File: src/rtl/bp_update_sched.sv
// bp_update_sched: queues resolved-branch updates and drains them into the BHT
// write port when fetch is idle; also sequences a full-table invalidation walk.
`default_nettype none

module bp_update_sched #(
    parameter int PC_W    = 48,
    parameter int IDX_W   = 8,
    parameter int Q_DEPTH = 4
) (
    input  logic                         clk,
    input  logic                         n_reset,
    input  logic                         ex_valid,
    input  logic [PC_W-1:0]              ex_pc,
    input  logic [PC_W-1:0]              ex_target,
    input  logic                         ex_taken,
    input  logic                         ex_mispred,
    output logic                         ex_ready,
    input  logic                         fetch_busy,
    output logic                         fetch_stall,
    input  logic                         inv_req,
    output logic                         inv_done,
    output logic                         bht_we,
    output logic [IDX_W-1:0]             bht_idx,
    output logic [PC_W-1:0]              bht_pc,
    output logic [PC_W-1:0]              bht_target,
    output logic                         bht_taken,
    output logic                         bht_mispred,
    output logic                         bht_inv,
    output logic [$clog2(Q_DEPTH):0]     q_count
);

    localparam int PTR_W = $clog2(Q_DEPTH);
    localparam int CNT_W = PTR_W + 1;
    localparam logic [CNT_W-1:0] Q_FULL    = CNT_W'(Q_DEPTH);
    localparam logic [IDX_W:0]   WALK_LAST = {1'b0, {IDX_W{1'b1}}};

    typedef enum logic [1:0] {
        RUN  = 2'd0,
        WALK = 2'd1,
        DONE = 2'd2
    } state_t;

    state_t state, state_nxt;

    logic [PC_W-1:0]  pc_mem      [Q_DEPTH];
    logic [PC_W-1:0]  target_mem  [Q_DEPTH];
    logic             taken_mem   [Q_DEPTH];
    logic             mispred_mem [Q_DEPTH];

    logic [PTR_W-1:0] wr_ptr, rd_ptr;
    logic [CNT_W-1:0] count;
    logic [1:0]       wait_cnt;
    logic [IDX_W:0]   walk_idx;

    logic in_run, head_valid, forced, deq, enq, flush;

    assign in_run     = (state == RUN);
    assign head_valid = (count != '0);
    assign forced     = head_valid && (wait_cnt == 2'd3);
    assign deq        = in_run && head_valid && (!fetch_busy || forced);
    // Ready uses the pre-dequeue count, so a full queue never accepts while draining.
    assign ex_ready   = in_run && (count < Q_FULL) && n_reset;
    assign enq        = ex_valid && ex_ready;
    assign flush      = in_run && inv_req;
    assign q_count    = count;

    always_comb begin
        state_nxt   = state;
        bht_we      = 1'b0;
        bht_idx     = '0;
        bht_pc      = '0;
        bht_target  = '0;
        bht_taken   = 1'b0;
        bht_mispred = 1'b0;
        bht_inv     = 1'b0;
        fetch_stall = 1'b0;
        inv_done    = 1'b0;
        case (state)
            RUN: begin
                fetch_stall = forced;
                if (deq) begin
                    bht_we      = 1'b1;
                    bht_idx     = pc_mem[rd_ptr][IDX_W+1:2];
                    bht_pc      = pc_mem[rd_ptr];
                    bht_target  = target_mem[rd_ptr];
                    bht_taken   = taken_mem[rd_ptr];
                    bht_mispred = mispred_mem[rd_ptr];
                end
                if (inv_req) begin
                    state_nxt = WALK;
                end
            end
            WALK: begin
                bht_we      = 1'b1;
                bht_inv     = 1'b1;
                bht_idx     = walk_idx[IDX_W-1:0];
                fetch_stall = 1'b1;
                if (walk_idx == WALK_LAST) begin
                    state_nxt = DONE;
                end
            end
            DONE: begin
                inv_done  = 1'b1;
                state_nxt = RUN;
            end
            default: state_nxt = RUN;
        endcase
    end

    always_ff @(posedge clk or negedge n_reset) begin
        if (!n_reset) begin
            state    <= RUN;
            wr_ptr   <= '0;
            rd_ptr   <= '0;
            count    <= '0;
            wait_cnt <= '0;
            walk_idx <= '0;
        end else begin
            state <= state_nxt;
            if (flush) begin
                wr_ptr   <= '0;
                rd_ptr   <= '0;
                count    <= '0;
                wait_cnt <= '0;
                walk_idx <= '0;
            end else begin
                if (enq) wr_ptr <= wr_ptr + 1'b1;
                if (deq) rd_ptr <= rd_ptr + 1'b1;
                count <= count + CNT_W'(enq) - CNT_W'(deq);
                if (deq || !head_valid) begin
                    wait_cnt <= '0;
                end else if (fetch_busy) begin
                    wait_cnt <= wait_cnt + 2'd1;
                end
                if (state == WALK) begin
                    walk_idx <= walk_idx + 1'b1;
                end
            end
        end
    end

    // Payload storage needs no reset; occupancy is tracked by the pointers.
    always_ff @(posedge clk) begin
        if (enq) begin
            pc_mem[wr_ptr]      <= ex_pc;
            target_mem[wr_ptr]  <= ex_target;
            taken_mem[wr_ptr]   <= ex_taken;
            mispred_mem[wr_ptr] <= ex_mispred;
        end
    end

endmodule

`default_nettype wire

File: config.mk
export PLATFORM = ihp-sg13g2
export DESIGN_NAME = bp_update_sched
export DESIGN_NICKNAME = d
export VERILOG_FILES = /design/src/rtl/bp_update_sched.sv
export SDC_FILE = /design/constraint.sdc
export NUM_CORES = 1
export LEC_CHECK = 0
export CAP_MARGIN = 40
export CORE_MARGIN = 35
export CORE_UTILIZATION = 63
export CTS_BUF_LIST = sg13g2_buf_8
export CTS_CLUSTER_DIAMETER = 30
export DETAILED_ROUTE_END_ITERATION = 16
export DONT_BUFFER_PORTS = 1
export PLACE_DENSITY = 0.9
export RECOVER_POWER = 25
export SKIP_CTS_REPAIR_TIMING = 1
export SLEW_MARGIN = 20
export SYNTH_ARGS = -nofsm -noshare
export SYNTH_HDL_FRONTEND = slang
export SYNTH_SLANG_ARGS = --single-unit
File: constraint.sdc
create_clock -name clk -period 1.6 [get_ports clk]
set_clock_uncertainty 0.15 [all_clocks]
set_input_delay 0.16 -clock clk [delete_from_list [all_inputs] [get_ports clk]]
set_output_delay 0.16 -clock clk [all_outputs]
set_load 0.03 [all_outputs]
==> impl_results.md, run 1 <==
- H-Tree Depth: 4
- VDD IR-drop max: 10.62 mV
- CP dominant cell by count: buf_16
- Area grow syn2layout: 29.11%
- TritonCTS buffer count: 125
- Final hold viol count: 0
- Flops & latches, synth: 412
- Final non-filler cell area: 0.04486 mm²
- Min-Delay Path Depth: 4
- Initial Util: 64.20%
- Length of routed wiring on Metal2: 47.55 mm
- Drt wl/cell: 41.13 µm
- Sequential share of the synthesized area: 58.09%
- Worst path cell trace: nand2_2 > a221oi_1 > buf_2 > buf_16 > buf_16 > and2_2 > nand2b_1 > buf_8
- Data required time of the worst path: 1.29 ns
- GRT Residual Overflow: 0
- Hold path start: fetch_busy
- Die Wd: 304.9 µm
- R2R setup slack: -0.09 ns
- Post-Route WL: 82.64 mm
- Max incr delay on CP: 0.21 ns
- Min Clock Period, post-route: 1.786 ns
- RSZ-0062 raised after global routing: true
- Vias: 12,860
- Vias in the first global route: 12,040
- F_max: 560.0 MHz
- Largest net degree at the start of global routing: 24
- Synthesized area: 0.03475 mm²
- Status: finished with violations
- Clk buf depth: 3
- Final ANT Viol Nets: 0
- Core ar.: 0.05412 mm²
- Critical Path Sink Type: output pin
- Setup TNS Final: -11.25 ns
- YS warnings: 1
- Initial antenna violation count: 1
- WL Metal4: 3.774 mm
- Final Max Tran Viols: 0
- Tapcell Cnt: 0
- Min-Delay Endpoint: q_count[0]
- # diodes: 0
- Worst-Margin Slew: 0.6729 ns
- Max-fanout violation count: 2
- PnR worst setup slack: -0.1858 ns
- Max-Cap Viols: 0
- Top cells by area, synth: dfrbpq_1, mux2_1, mux4_1
- Metal3 WL post-DR: 31.28 mm
- GPL Wtd Cong: 0.5212
- Kind of critical path: register to output pin
- Dpl cell area: 0.03770 mm²
- Critical Path Fanout Max: 7
- Final setup vio count: 176
- GRT Total Usage: 9.222%
- Leak Pwr: 1063 nW
- Share of post-route cells with drive strength above 1: 21.80%
- Worst hold path type: input port to register
- Worst slew margin: 73.16%
- Die outline area: 0.09293 mm²
- Reg-to-Reg End: pc_mem[1][23]
- # rows: 61
- Failing checks: max-fanout violations, negative setup slack
- Insertion delay to the later sink of the worst-skew pair: 0.35 ns
- Worst R2R Path Depth: 8
- CTS clk-pin slew, worst paths: 0.02 ns
- I/O pin cnt: 217
- Worst endpoint data arrival time: 1.48 ns
- Initial DRC Count: 1,131
- Top cells by count, synth: dfrbpq_1, mux2_1, and2_1
- Root buf cell: buf_8
- CTS tree: done
- Reg-to-Reg Start: q_count[2]
- Non-Filler Instances: 2,009
- Yosys top cell area share: 58.09%
- Avg Cell Area, Syn: 28.74 µm²
- Post-route clock period utilization: 111.6%
- Count leader, synth: dfrbpq_1
- Ys flop type: dfrbpq_1
- Placed Cells: 1,658
- Hpwl dp: 50.51 mm
- Post-synth top area cell: dfrbpq_1
- Die H: 304.9 µm
- Remaining DRCs: 0
- Clock Sinks: 412
- First drt pass iteration count: 4
- Vias/cell: 6.402
- Slowest-stage cell, CP: dfrbpq_2
- Final core utilization: 82.89%
- Fin nets: 2,031
- IO Port Bufs: 0
- First-pass GRT wire length: 99.22 mm
- Post-Synthesis Cells: 1,209
- Startpoint Class: register
- PwrDens: 825.4 mW/mm²
- Synth cell types: 32
- Hold WS: 0.05370 ns
==> critical path, delay by kind of cell (launching register included) <==
kind | cells | cell delay, ns
buffers and inverters | 4 | 0.44
AND/OR/NAND/NOR | 3 | 0.30
AO/OA/AOI/OAI | 1 | 0.20
flip-flops | 1 | 0.21
==> state kept, by name (all words and copies together), names as in the netlist <==
register	flops
q_count	3
target_mem	192
pc_mem	192
walk_idx	9
state	2
rd_ptr	2
wait_cnt	2
mispred_mem	4
wr_ptr	2
taken_mem	4
==> how the worst max path moves through the flow <==
stage                             end   startpoint  cells past startpoint  slack (ns)
floorplan           target_mem[2][27]   q_count[2]                     10        0.09
global placement           bht_pc[15]  wait_cnt[0]                      6        0.02
detailed placement  target_mem[1][26]      n_reset                      8       -0.06
CTS                        bht_pc[12]  wait_cnt[0]                      6       -0.43
global route               bht_idx[5]  wait_cnt[0]                      7       -0.31
finish                     bht_idx[0]  wait_cnt[0]                      8       -0.19
==> per-stage QoR <==
| stage | worst slack [ns] | total power [W] |
|---|---|---|
| 2_1_floorplan | 0.09216 | 0.02372 |
| 3_3_place_gp | 0.02003 | 0.02499 |
| 3_5_place_dp | -0.06173 | 0.02526 |
| 4_1_cts | -0.4314 | 0.03561 |
| 5_1_grt | -0.3113 | 0.03790 |
| 6_report | -0.1858 | 0.03703 |
==> placed cells by master, fill, tap and decap left out, types with 2 or more instances in the layout <==
cell and instances:
a221oi_1 2, and2_2 98, nor2_1 17, buf_4 27, tiehi 392, or2_1 3, inv_2 30, a21oi_1 6
nand2_2 4, mux4_1 98, nor2b_1 3, dfrbpq_1 408, buf_16 14, buf_2 29, inv_1 31, buf_8 210
nand3_1 4, inv_4 11, xor2_1 3, nand2_1 10, nor3_2 3, and2_1 3, a22oi_1 2, mux2_1 392
nand2b_1 6, nand3b_1 2, nor2_2 2, xnor2_1 9, buf_1 61, nor3_1 5, dlygate4sd3_1 104, a21o_2 5
dfrbpq_2 4, o21ai_1 6
==> cell families after synthesis <==
logic type      after synthesis  synth area share [%]
mux                         490                 31.22
flops                       412                 58.09
simple gates                163                 4.214
buf+inv                     108                 5.258
compound gates               23                0.7047
xor+xnor                     12                0.5013
other cells                   1               0.02089
==> metal layers <==
metal | global-route usage (%) | up-vias | part of all wire (%)
Metal1 | - | 5981 | -
Metal2 | 23.99 | 6398 | 58
Metal4 | 0.1440 | 4 | 4.6
Metal5 | 0 | - | 0.034
Metal3 | 13.77 | 479 | 38
==> cell type report <==
type	instances	area, µm²
clock buffers	144	3397
clock inverters	64	453.6
fillers	1440	9259
inverters	8	52.62
multi-input cells	688	12940
flip-flops and latches	412	20190
tie cells	392	2845
repair buffers	301	4988
==> where the power goes <==
group | internal, W | switching [W]
combinational | 0.00470 | 0.00292
sequential | 0.0176 | 0.00120
clock | 0.00676 | 0.00381
No activity file was read; power rests on OpenSTA's default activity.
==> run 2: changes to the inputs <==
--- a/config.mk
+++ b/config.mk
@@ -6,12 +6,14 @@
 export NUM_CORES = 1
 export LEC_CHECK = 0
 export CAP_MARGIN = 40
+export CORE_ASPECT_RATIO = 1.5
 export CORE_MARGIN = 35
 export CORE_UTILIZATION = 63
 export CTS_BUF_LIST = sg13g2_buf_8
 export CTS_CLUSTER_DIAMETER = 30
 export DETAILED_ROUTE_END_ITERATION = 16
 export DONT_BUFFER_PORTS = 1
+export MAX_ROUTING_LAYER = Metal4
 export PLACE_DENSITY = 0.9
 export RECOVER_POWER = 25
 export SKIP_CTS_REPAIR_TIMING = 1
==> constraint.sdc (replaced) <==
create_clock -name clk -period 1.6 [get_ports clk]
set_clock_uncertainty 0.15 [all_clocks]
set_input_delay 0.08 -clock clk [delete_from_list [all_inputs] [get_ports clk]]
set_output_delay 0.08 -clock clk [all_outputs]
set_load 0.03 [all_outputs]
==> run 2 against run 1 <==
Against the previous run: the flow still finishes with violations (max-fanout violations, negative setup slack); largest power group unchanged; sequential power is essentially flat; largest cell class unchanged; core utilization shrank 2.1 points; routed wire length shrank 3.8%; highest routed layer is now Metal4; setup slack gained 0.065 ns.
==> impl_results.md, run 2 (synthesized netlist as in run 1, its figures left out) <==
- Root buf cell: buf_8
- Worst R2R Path Depth: 6
- # diodes: 0
- F_max: 581.0 MHz
- Hpwl dp: 48.61 mm
- Core ar.: 0.05430 mm²
- PwrDens: 797.8 mW/mm²
- Buffers & Inverters on Critical Path: 3
- Data required time of the worst path: 1.37 ns
- FF+latch area: 0.02019 mm²
- First-pass GRT wire length: 97.31 mm
- # rows: 75
- CP delay by family, top: buffers and inverters
- Fin nets: 1,987
- Non-Filler Instances: 1,941
- Vias: 12,580
- Area grow syn2layout: 26.22%
- Tapcell Cnt: 0
- First drt pass iteration count: 5
- TritonCTS buffer count: 96
- Post-route clock period utilization: 107.6%
- Post-Route WL: 79.52 mm
- H-Tree Depth: 4
- Die outline area: 0.09361 mm²
- GRT Total Usage: 12.50%
- Worst slew margin: 73.55%
- Vias in the first global route: 11,920
- VDD IR-drop max: 12.52 mV
- Max-fanout violation count: 2
- Kind of critical path: register to output pin
- Biggest regs: pc_mem: 192 flops, target_mem: 192 flops, walk_idx: 9 flops
- Vias/cell: 6.481
- Multi-input logic area: 0.01293 mm²
- CTS tree: done
- Initial antenna violation count: 0
- Worst-Margin Slew: 0.6632 ns
- Fillers: 1,457
- Worst hold path type: input port to register
- Max-Cap Viols: 0
- Leak Pwr: 1126 nW
- Share of post-route cells with drive strength above 1: 20.09%
- Die Wd: 261.8 µm
- Clk buf depth: 3
- Remaining DRCs: 0
- Worst path cell trace: or2_2 > a221oi_1 > buf_4 > buf_8 > and2_2 > nand2b_1 > buf_8
- Highest-count cells in the layout ignoring fill and taps: dfrbpq_1, mux2_1, tiehi
- CTS clk-pin slew, worst paths: 0.03 ns
- I/O pin cnt: 217
- GPL Wtd Cong: 0.6777
- Most common cell after layout, fill and taps aside: dfrbpq_1
- Status: finished with violations
- Clock Sinks: 412
- Final setup vio count: 106
- Setup TNS Final: -3.513 ns
- Hold WS: 0.1035 ns
- Final Max Tran Viols: 0
- GRT Residual Overflow: 0
- Startpoint Class: register
- IO Port Bufs: 0
- Initial Util: 64.00%
- Critical Path Sink Type: output pin
- Failing checks: max-fanout violations, negative setup slack
- Die H: 357.6 µm
- Initial DRC Count: 951
- Min Clock Period, post-route: 1.721 ns
- Final hold viol count: 0
- Drt wl/cell: 40.97 µm
- Critical Path Fanout Max: 8
- PnR worst setup slack: -0.1212 ns
- Largest net degree at the start of global routing: 24
- Max incr delay on CP: 0.21 ns
- Levels on crit path: 7
- Worst endpoint data arrival time: 1.49 ns
- Placed Cells: 1,655
- CP dominant cell by count: buf_8
- RSZ-0062 raised after global routing: true
- Final ANT Viol Nets: 0
- Slowest-stage cell, CP: buf_4
- Insertion delay to the later sink of the worst-skew pair: 0.35 ns
- Min-Delay Path Depth: 6
==> run 2: stage by stage <==
stage | total power (W) | instance area, µm² | setup slack, ns | utilization (%)
4_1_cts | 0.03379 | 40710 | -0.3853 | 74.97
3_3_place_gp | 0.02493 | 37700 | 0.09595 | 69.43
3_5_place_dp | 0.02518 | 37700 | 0.03146 | 69.43
2_1_floorplan | 0.02372 | 37590 | 0.09216 | -
5_1_grt | 0.03590 | 43860 | -0.2175 | 80.78
6_report | 0.03499 | 43860 | -0.1212 | 80.78
==> run 2: final timing paths <==
path                           endpoint  slack [ns]    startpoint
min reg2reg                pc_mem[0][2]        0.16  pc_mem[0][2]
max                          bht_idx[0]       -0.12      state[1]
min                           rd_ptr[0]        0.10    fetch_busy
max in group asynchronous     wr_ptr[0]        0.60       n_reset
max reg2reg                  q_count[1]       -0.03    q_count[2]
min in group asynchronous   wait_cnt[0]        0.66       n_reset
==> run 2: layout make-up <==
type,count,share of cell area (%)
Clock inverter,42,0.7902
Sequential cell,412,46.04
Timing Repair Buffer,286,11.00
Clock buffer,113,6.077
Tie cell,392,6.487
Multi-Input combinational cell,688,29.49
Inverter,8,0.1117
==> run 2: worst reg2reg max path, delay by kind of cell (launching register included) <==
kind,cells,stage delay (ns)
AOI/OAI and AO/OA,1,0.14
buffers and inverters,1,0.44
DFF,1,0.21
and+or+nand+nor,4,0.58
==> run 2: report_power, final <==
part	switching (W)	internal, W
Sequential	0.00115	0.0176
Clock	0.00337	0.00534
Combinational	0.00288	0.00462
==> run 2: metal layers <==
layer / global-route usage [%] / wire length (µm) / vias to the layer above
Metal5: - / 0 / -
Metal4: 0.08171 / 3857 / 0
Metal2: 22.55 / 42080 / 6245
Metal1: - / - / 5861
Metal3: 14.38 / 33580 / 474
==> run 3: changes to the inputs <==
--- a/config.mk
+++ b/config.mk
@@ -8,13 +8,13 @@
 export CAP_MARGIN = 40
 export CORE_ASPECT_RATIO = 1.5
 export CORE_MARGIN = 35
-export CORE_UTILIZATION = 63
+export CORE_UTILIZATION = 57
 export CTS_BUF_LIST = sg13g2_buf_8
 export CTS_CLUSTER_DIAMETER = 30
 export DETAILED_ROUTE_END_ITERATION = 16
 export DONT_BUFFER_PORTS = 1
 export MAX_ROUTING_LAYER = Metal4
-export PLACE_DENSITY = 0.9
+export PLACE_DENSITY = 0.86
 export RECOVER_POWER = 25
 export SKIP_CTS_REPAIR_TIMING = 1
 export SLEW_MARGIN = 20
==> constraint.sdc (replaced) <==
create_clock -name clk -period 1.38 [get_ports clk]
set_clock_uncertainty 0.15 [all_clocks]
set_input_delay 0.069 -clock clk [delete_from_list [all_inputs] [get_ports clk]]
set_output_delay 0.069 -clock clk [all_outputs]
set_load 0.03 [all_outputs]
==> run 3 against run 2 <==
Against the previous run: the flow still finishes with violations (max-fanout violations, negative setup slack); die area up 8.0%; largest cell class unchanged; register-to-register slack lost 0.10 ns; hold slack improved by 0.0024 ns; first-iteration DRC count shrank 31%; clock power rose by 30%; largest power group unchanged; combinational power is 16% higher; routed wire length decreased by 3.3%; setup slack got worse by 0.20 ns.
==> impl_results.md, run 3 (synthesized netlist as in run 1, its figures left out) <==
- Clock Sinks: 412
- Fin nets: 2,028
- # rows: 79
- Critical Path Fanout Max: 5
- Critical Path Sink Type: output pin
- Clk buf depth: 3
- Min-Delay Path Depth: 2
- Initial Util: 57.86%
- First-pass GRT wire length: 97.08 mm
- PnR worst setup slack: -0.3182 ns
- R2R setup slack: -0.13 ns
- H-Tree Depth: 4
- Reg-to-Reg End: pc_mem[0][47]
- Hold WS: 0.1059 ns
- GPL Wtd Cong: 0.6818
- I/O pin cnt: 217
- TritonCTS buffer count: 107
- PwrDens: 920.9 mW/mm²
- Final ANT Viol Nets: 0
- Worst-Margin Slew: 0.5797 ns
- Final setup vio count: 411
- Vias/cell: 6.065
- Worst endpoint data arrival time: 1.48 ns
- Worst slew margin: 76.88%
- Worst path cell trace: or2_1 > buf_2 > a221oi_1 > buf_2 > buf_8 > buf_1 > buf_8 > and2_1 > buf_8
- Kind of critical path: register to output pin
- IO Port Bufs: 0
- Initial antenna violation count: 1
- Leak Pwr: 1408 nW
- CTS clk-pin slew, worst paths: 0.03 ns
- Max-fanout violation count: 2
- Remaining DRCs: 0
- Initial DRC Count: 658
- Largest net degree at the start of global routing: 24
- RSZ-0062 raised after global routing: true
- Max incr delay on CP: 0.17 ns
- Vias: 12,090
- F_max: 588.8 MHz
- Vias in the first global route: 12,120
- Drt wl/cell: 38.58 µm
- CTS tree: done
- CP dominant cell by count: buf_8
- Worst hold path type: input port to register
- Area grow syn2layout: 30.39%
- Failing checks: max-fanout violations, negative setup slack
- Place WS: -0.2765 ns
- Die outline area: 0.1011 mm²
- Most common cell after layout, fill and taps aside: dfrbpq_1
- Share of post-route cells with drive strength above 1: 22.04%
- Status: finished with violations
- Reg-to-Reg Start: state[1]
- Post-Route WL: 76.89 mm
- Startpoint Class: register
- Tapcell Cnt: 0
- Insertion delay to the later sink of the worst-skew pair: 0.36 ns
- Highest-count cells in the layout ignoring fill and taps: dfrbpq_1, mux2_1, tiehi
- Data required time of the worst path: 1.16 ns
- Post-route clock period utilization: 123.1%
- GRT Residual Overflow: 0
- VDD IR-drop max: 32.42 mV
- Final Max Tran Viols: 0
- Die H: 372.4 µm
- Final hold viol count: 0
- Final Power: 0.04172 W
- Max-Cap Viols: 0
- Slowest-stage cell, CP: dfrbpq_1
- Die Wd: 271.6 µm
- Hold path start: ex_target[47]
- Min Clock Period, post-route: 1.698 ns
- GRT Total Usage: 11.70%
- Root buf cell: buf_8
- First drt pass iteration count: 5
- Biggest regs: pc_mem: 192 flops, target_mem: 192 flops, walk_idx: 9 flops
- Min-Delay Endpoint: target_mem[2][47]
- Worst R2R Path Depth: 9
- Core ar.: 0.06006 mm²
- Hpwl dp: 50.68 mm
-- run 3: cell types whose count changed in the layout (fill, tap and decap cells not counted), sizes merged --
cell,delta
antennanp,+1
buf,+53
dlygate4sd3,-2
-- run 3: layer usage --
| layer | global-route usage [%] | up-vias | part of all wire, % | wire [µm] |
|---|---|---|---|---|
| Metal1 | - | 5958 | - | - |
| Metal2 | 20.61 | 5889 | 56 | 43230 |
| Metal3 | 13.86 | 241 | 42 | 32130 |
| Metal4 | 0.1219 | 0 | 2.0 | 1526 |
| Metal5 | - | - | 0 | 0 |
-- run 3: metrics by stage --
step	instance area, µm²	std cells	utilization (%)	TNS [ns]
after floorplan	37630	1600	-	-3.306
after global placement	38810	1682	64.63	-5.254
after detailed placement	38820	1683	64.64	-12.72
after CTS	42290	1859	70.42	-56.16
after global routing	45310	1993	75.44	-79.07
final	45310	1993	75.44	-41.45
-- run 3: layout make-up --
cell class / instances / area, µm²
multi-input combinational: 688 / 12940
clock inverter: 42 / 312.1
inverter: 8 / 45.36
fill: 1972 / 14750
tie: 392 / 2845
timing repair buffer: 316 / 5810
clock buffer: 134 / 3161
sequential: 412 / 20190
antenna: 1 / 5.443
-- run 3: how the worst max path moves through the flow --
stage	from	endpoint	slack, ns	cells past startpoint
2_1_floorplan	q_count[2]	target_mem[2][27]	-0.06	10
3_3_place_gp	state[0]	rd_ptr[1]	-0.11	8
3_5_place_dp	q_count[2]	target_mem[3][21]	-0.28	8
4_1_cts	state[0]	bht_target[3]	-0.51	7
5_1_grt	state[1]	bht_target[35]	-0.43	9
6_report	state[1]	bht_target[11]	-0.32	9
-- run 3: power breakdown --
| group | switching [W] | internal, W | total [W] |
|---|---|---|---|
| Combinational | 0.00334 | 0.00537 | 0.00871 |
| Sequential | 0.00129 | 0.0204 | 0.0217 |
| Clock | 0.00403 | 0.00725 | 0.0113 |
| Total | 0.00866 | 0.0331 | 0.0417 |
-- run 3: critical path, delay by kind of cell (launching register included) --
kind	cells	cell delay, ns
simple gates	2	0.23
compound gates	1	0.11
flops	1	0.17
buf+inv	6	0.61
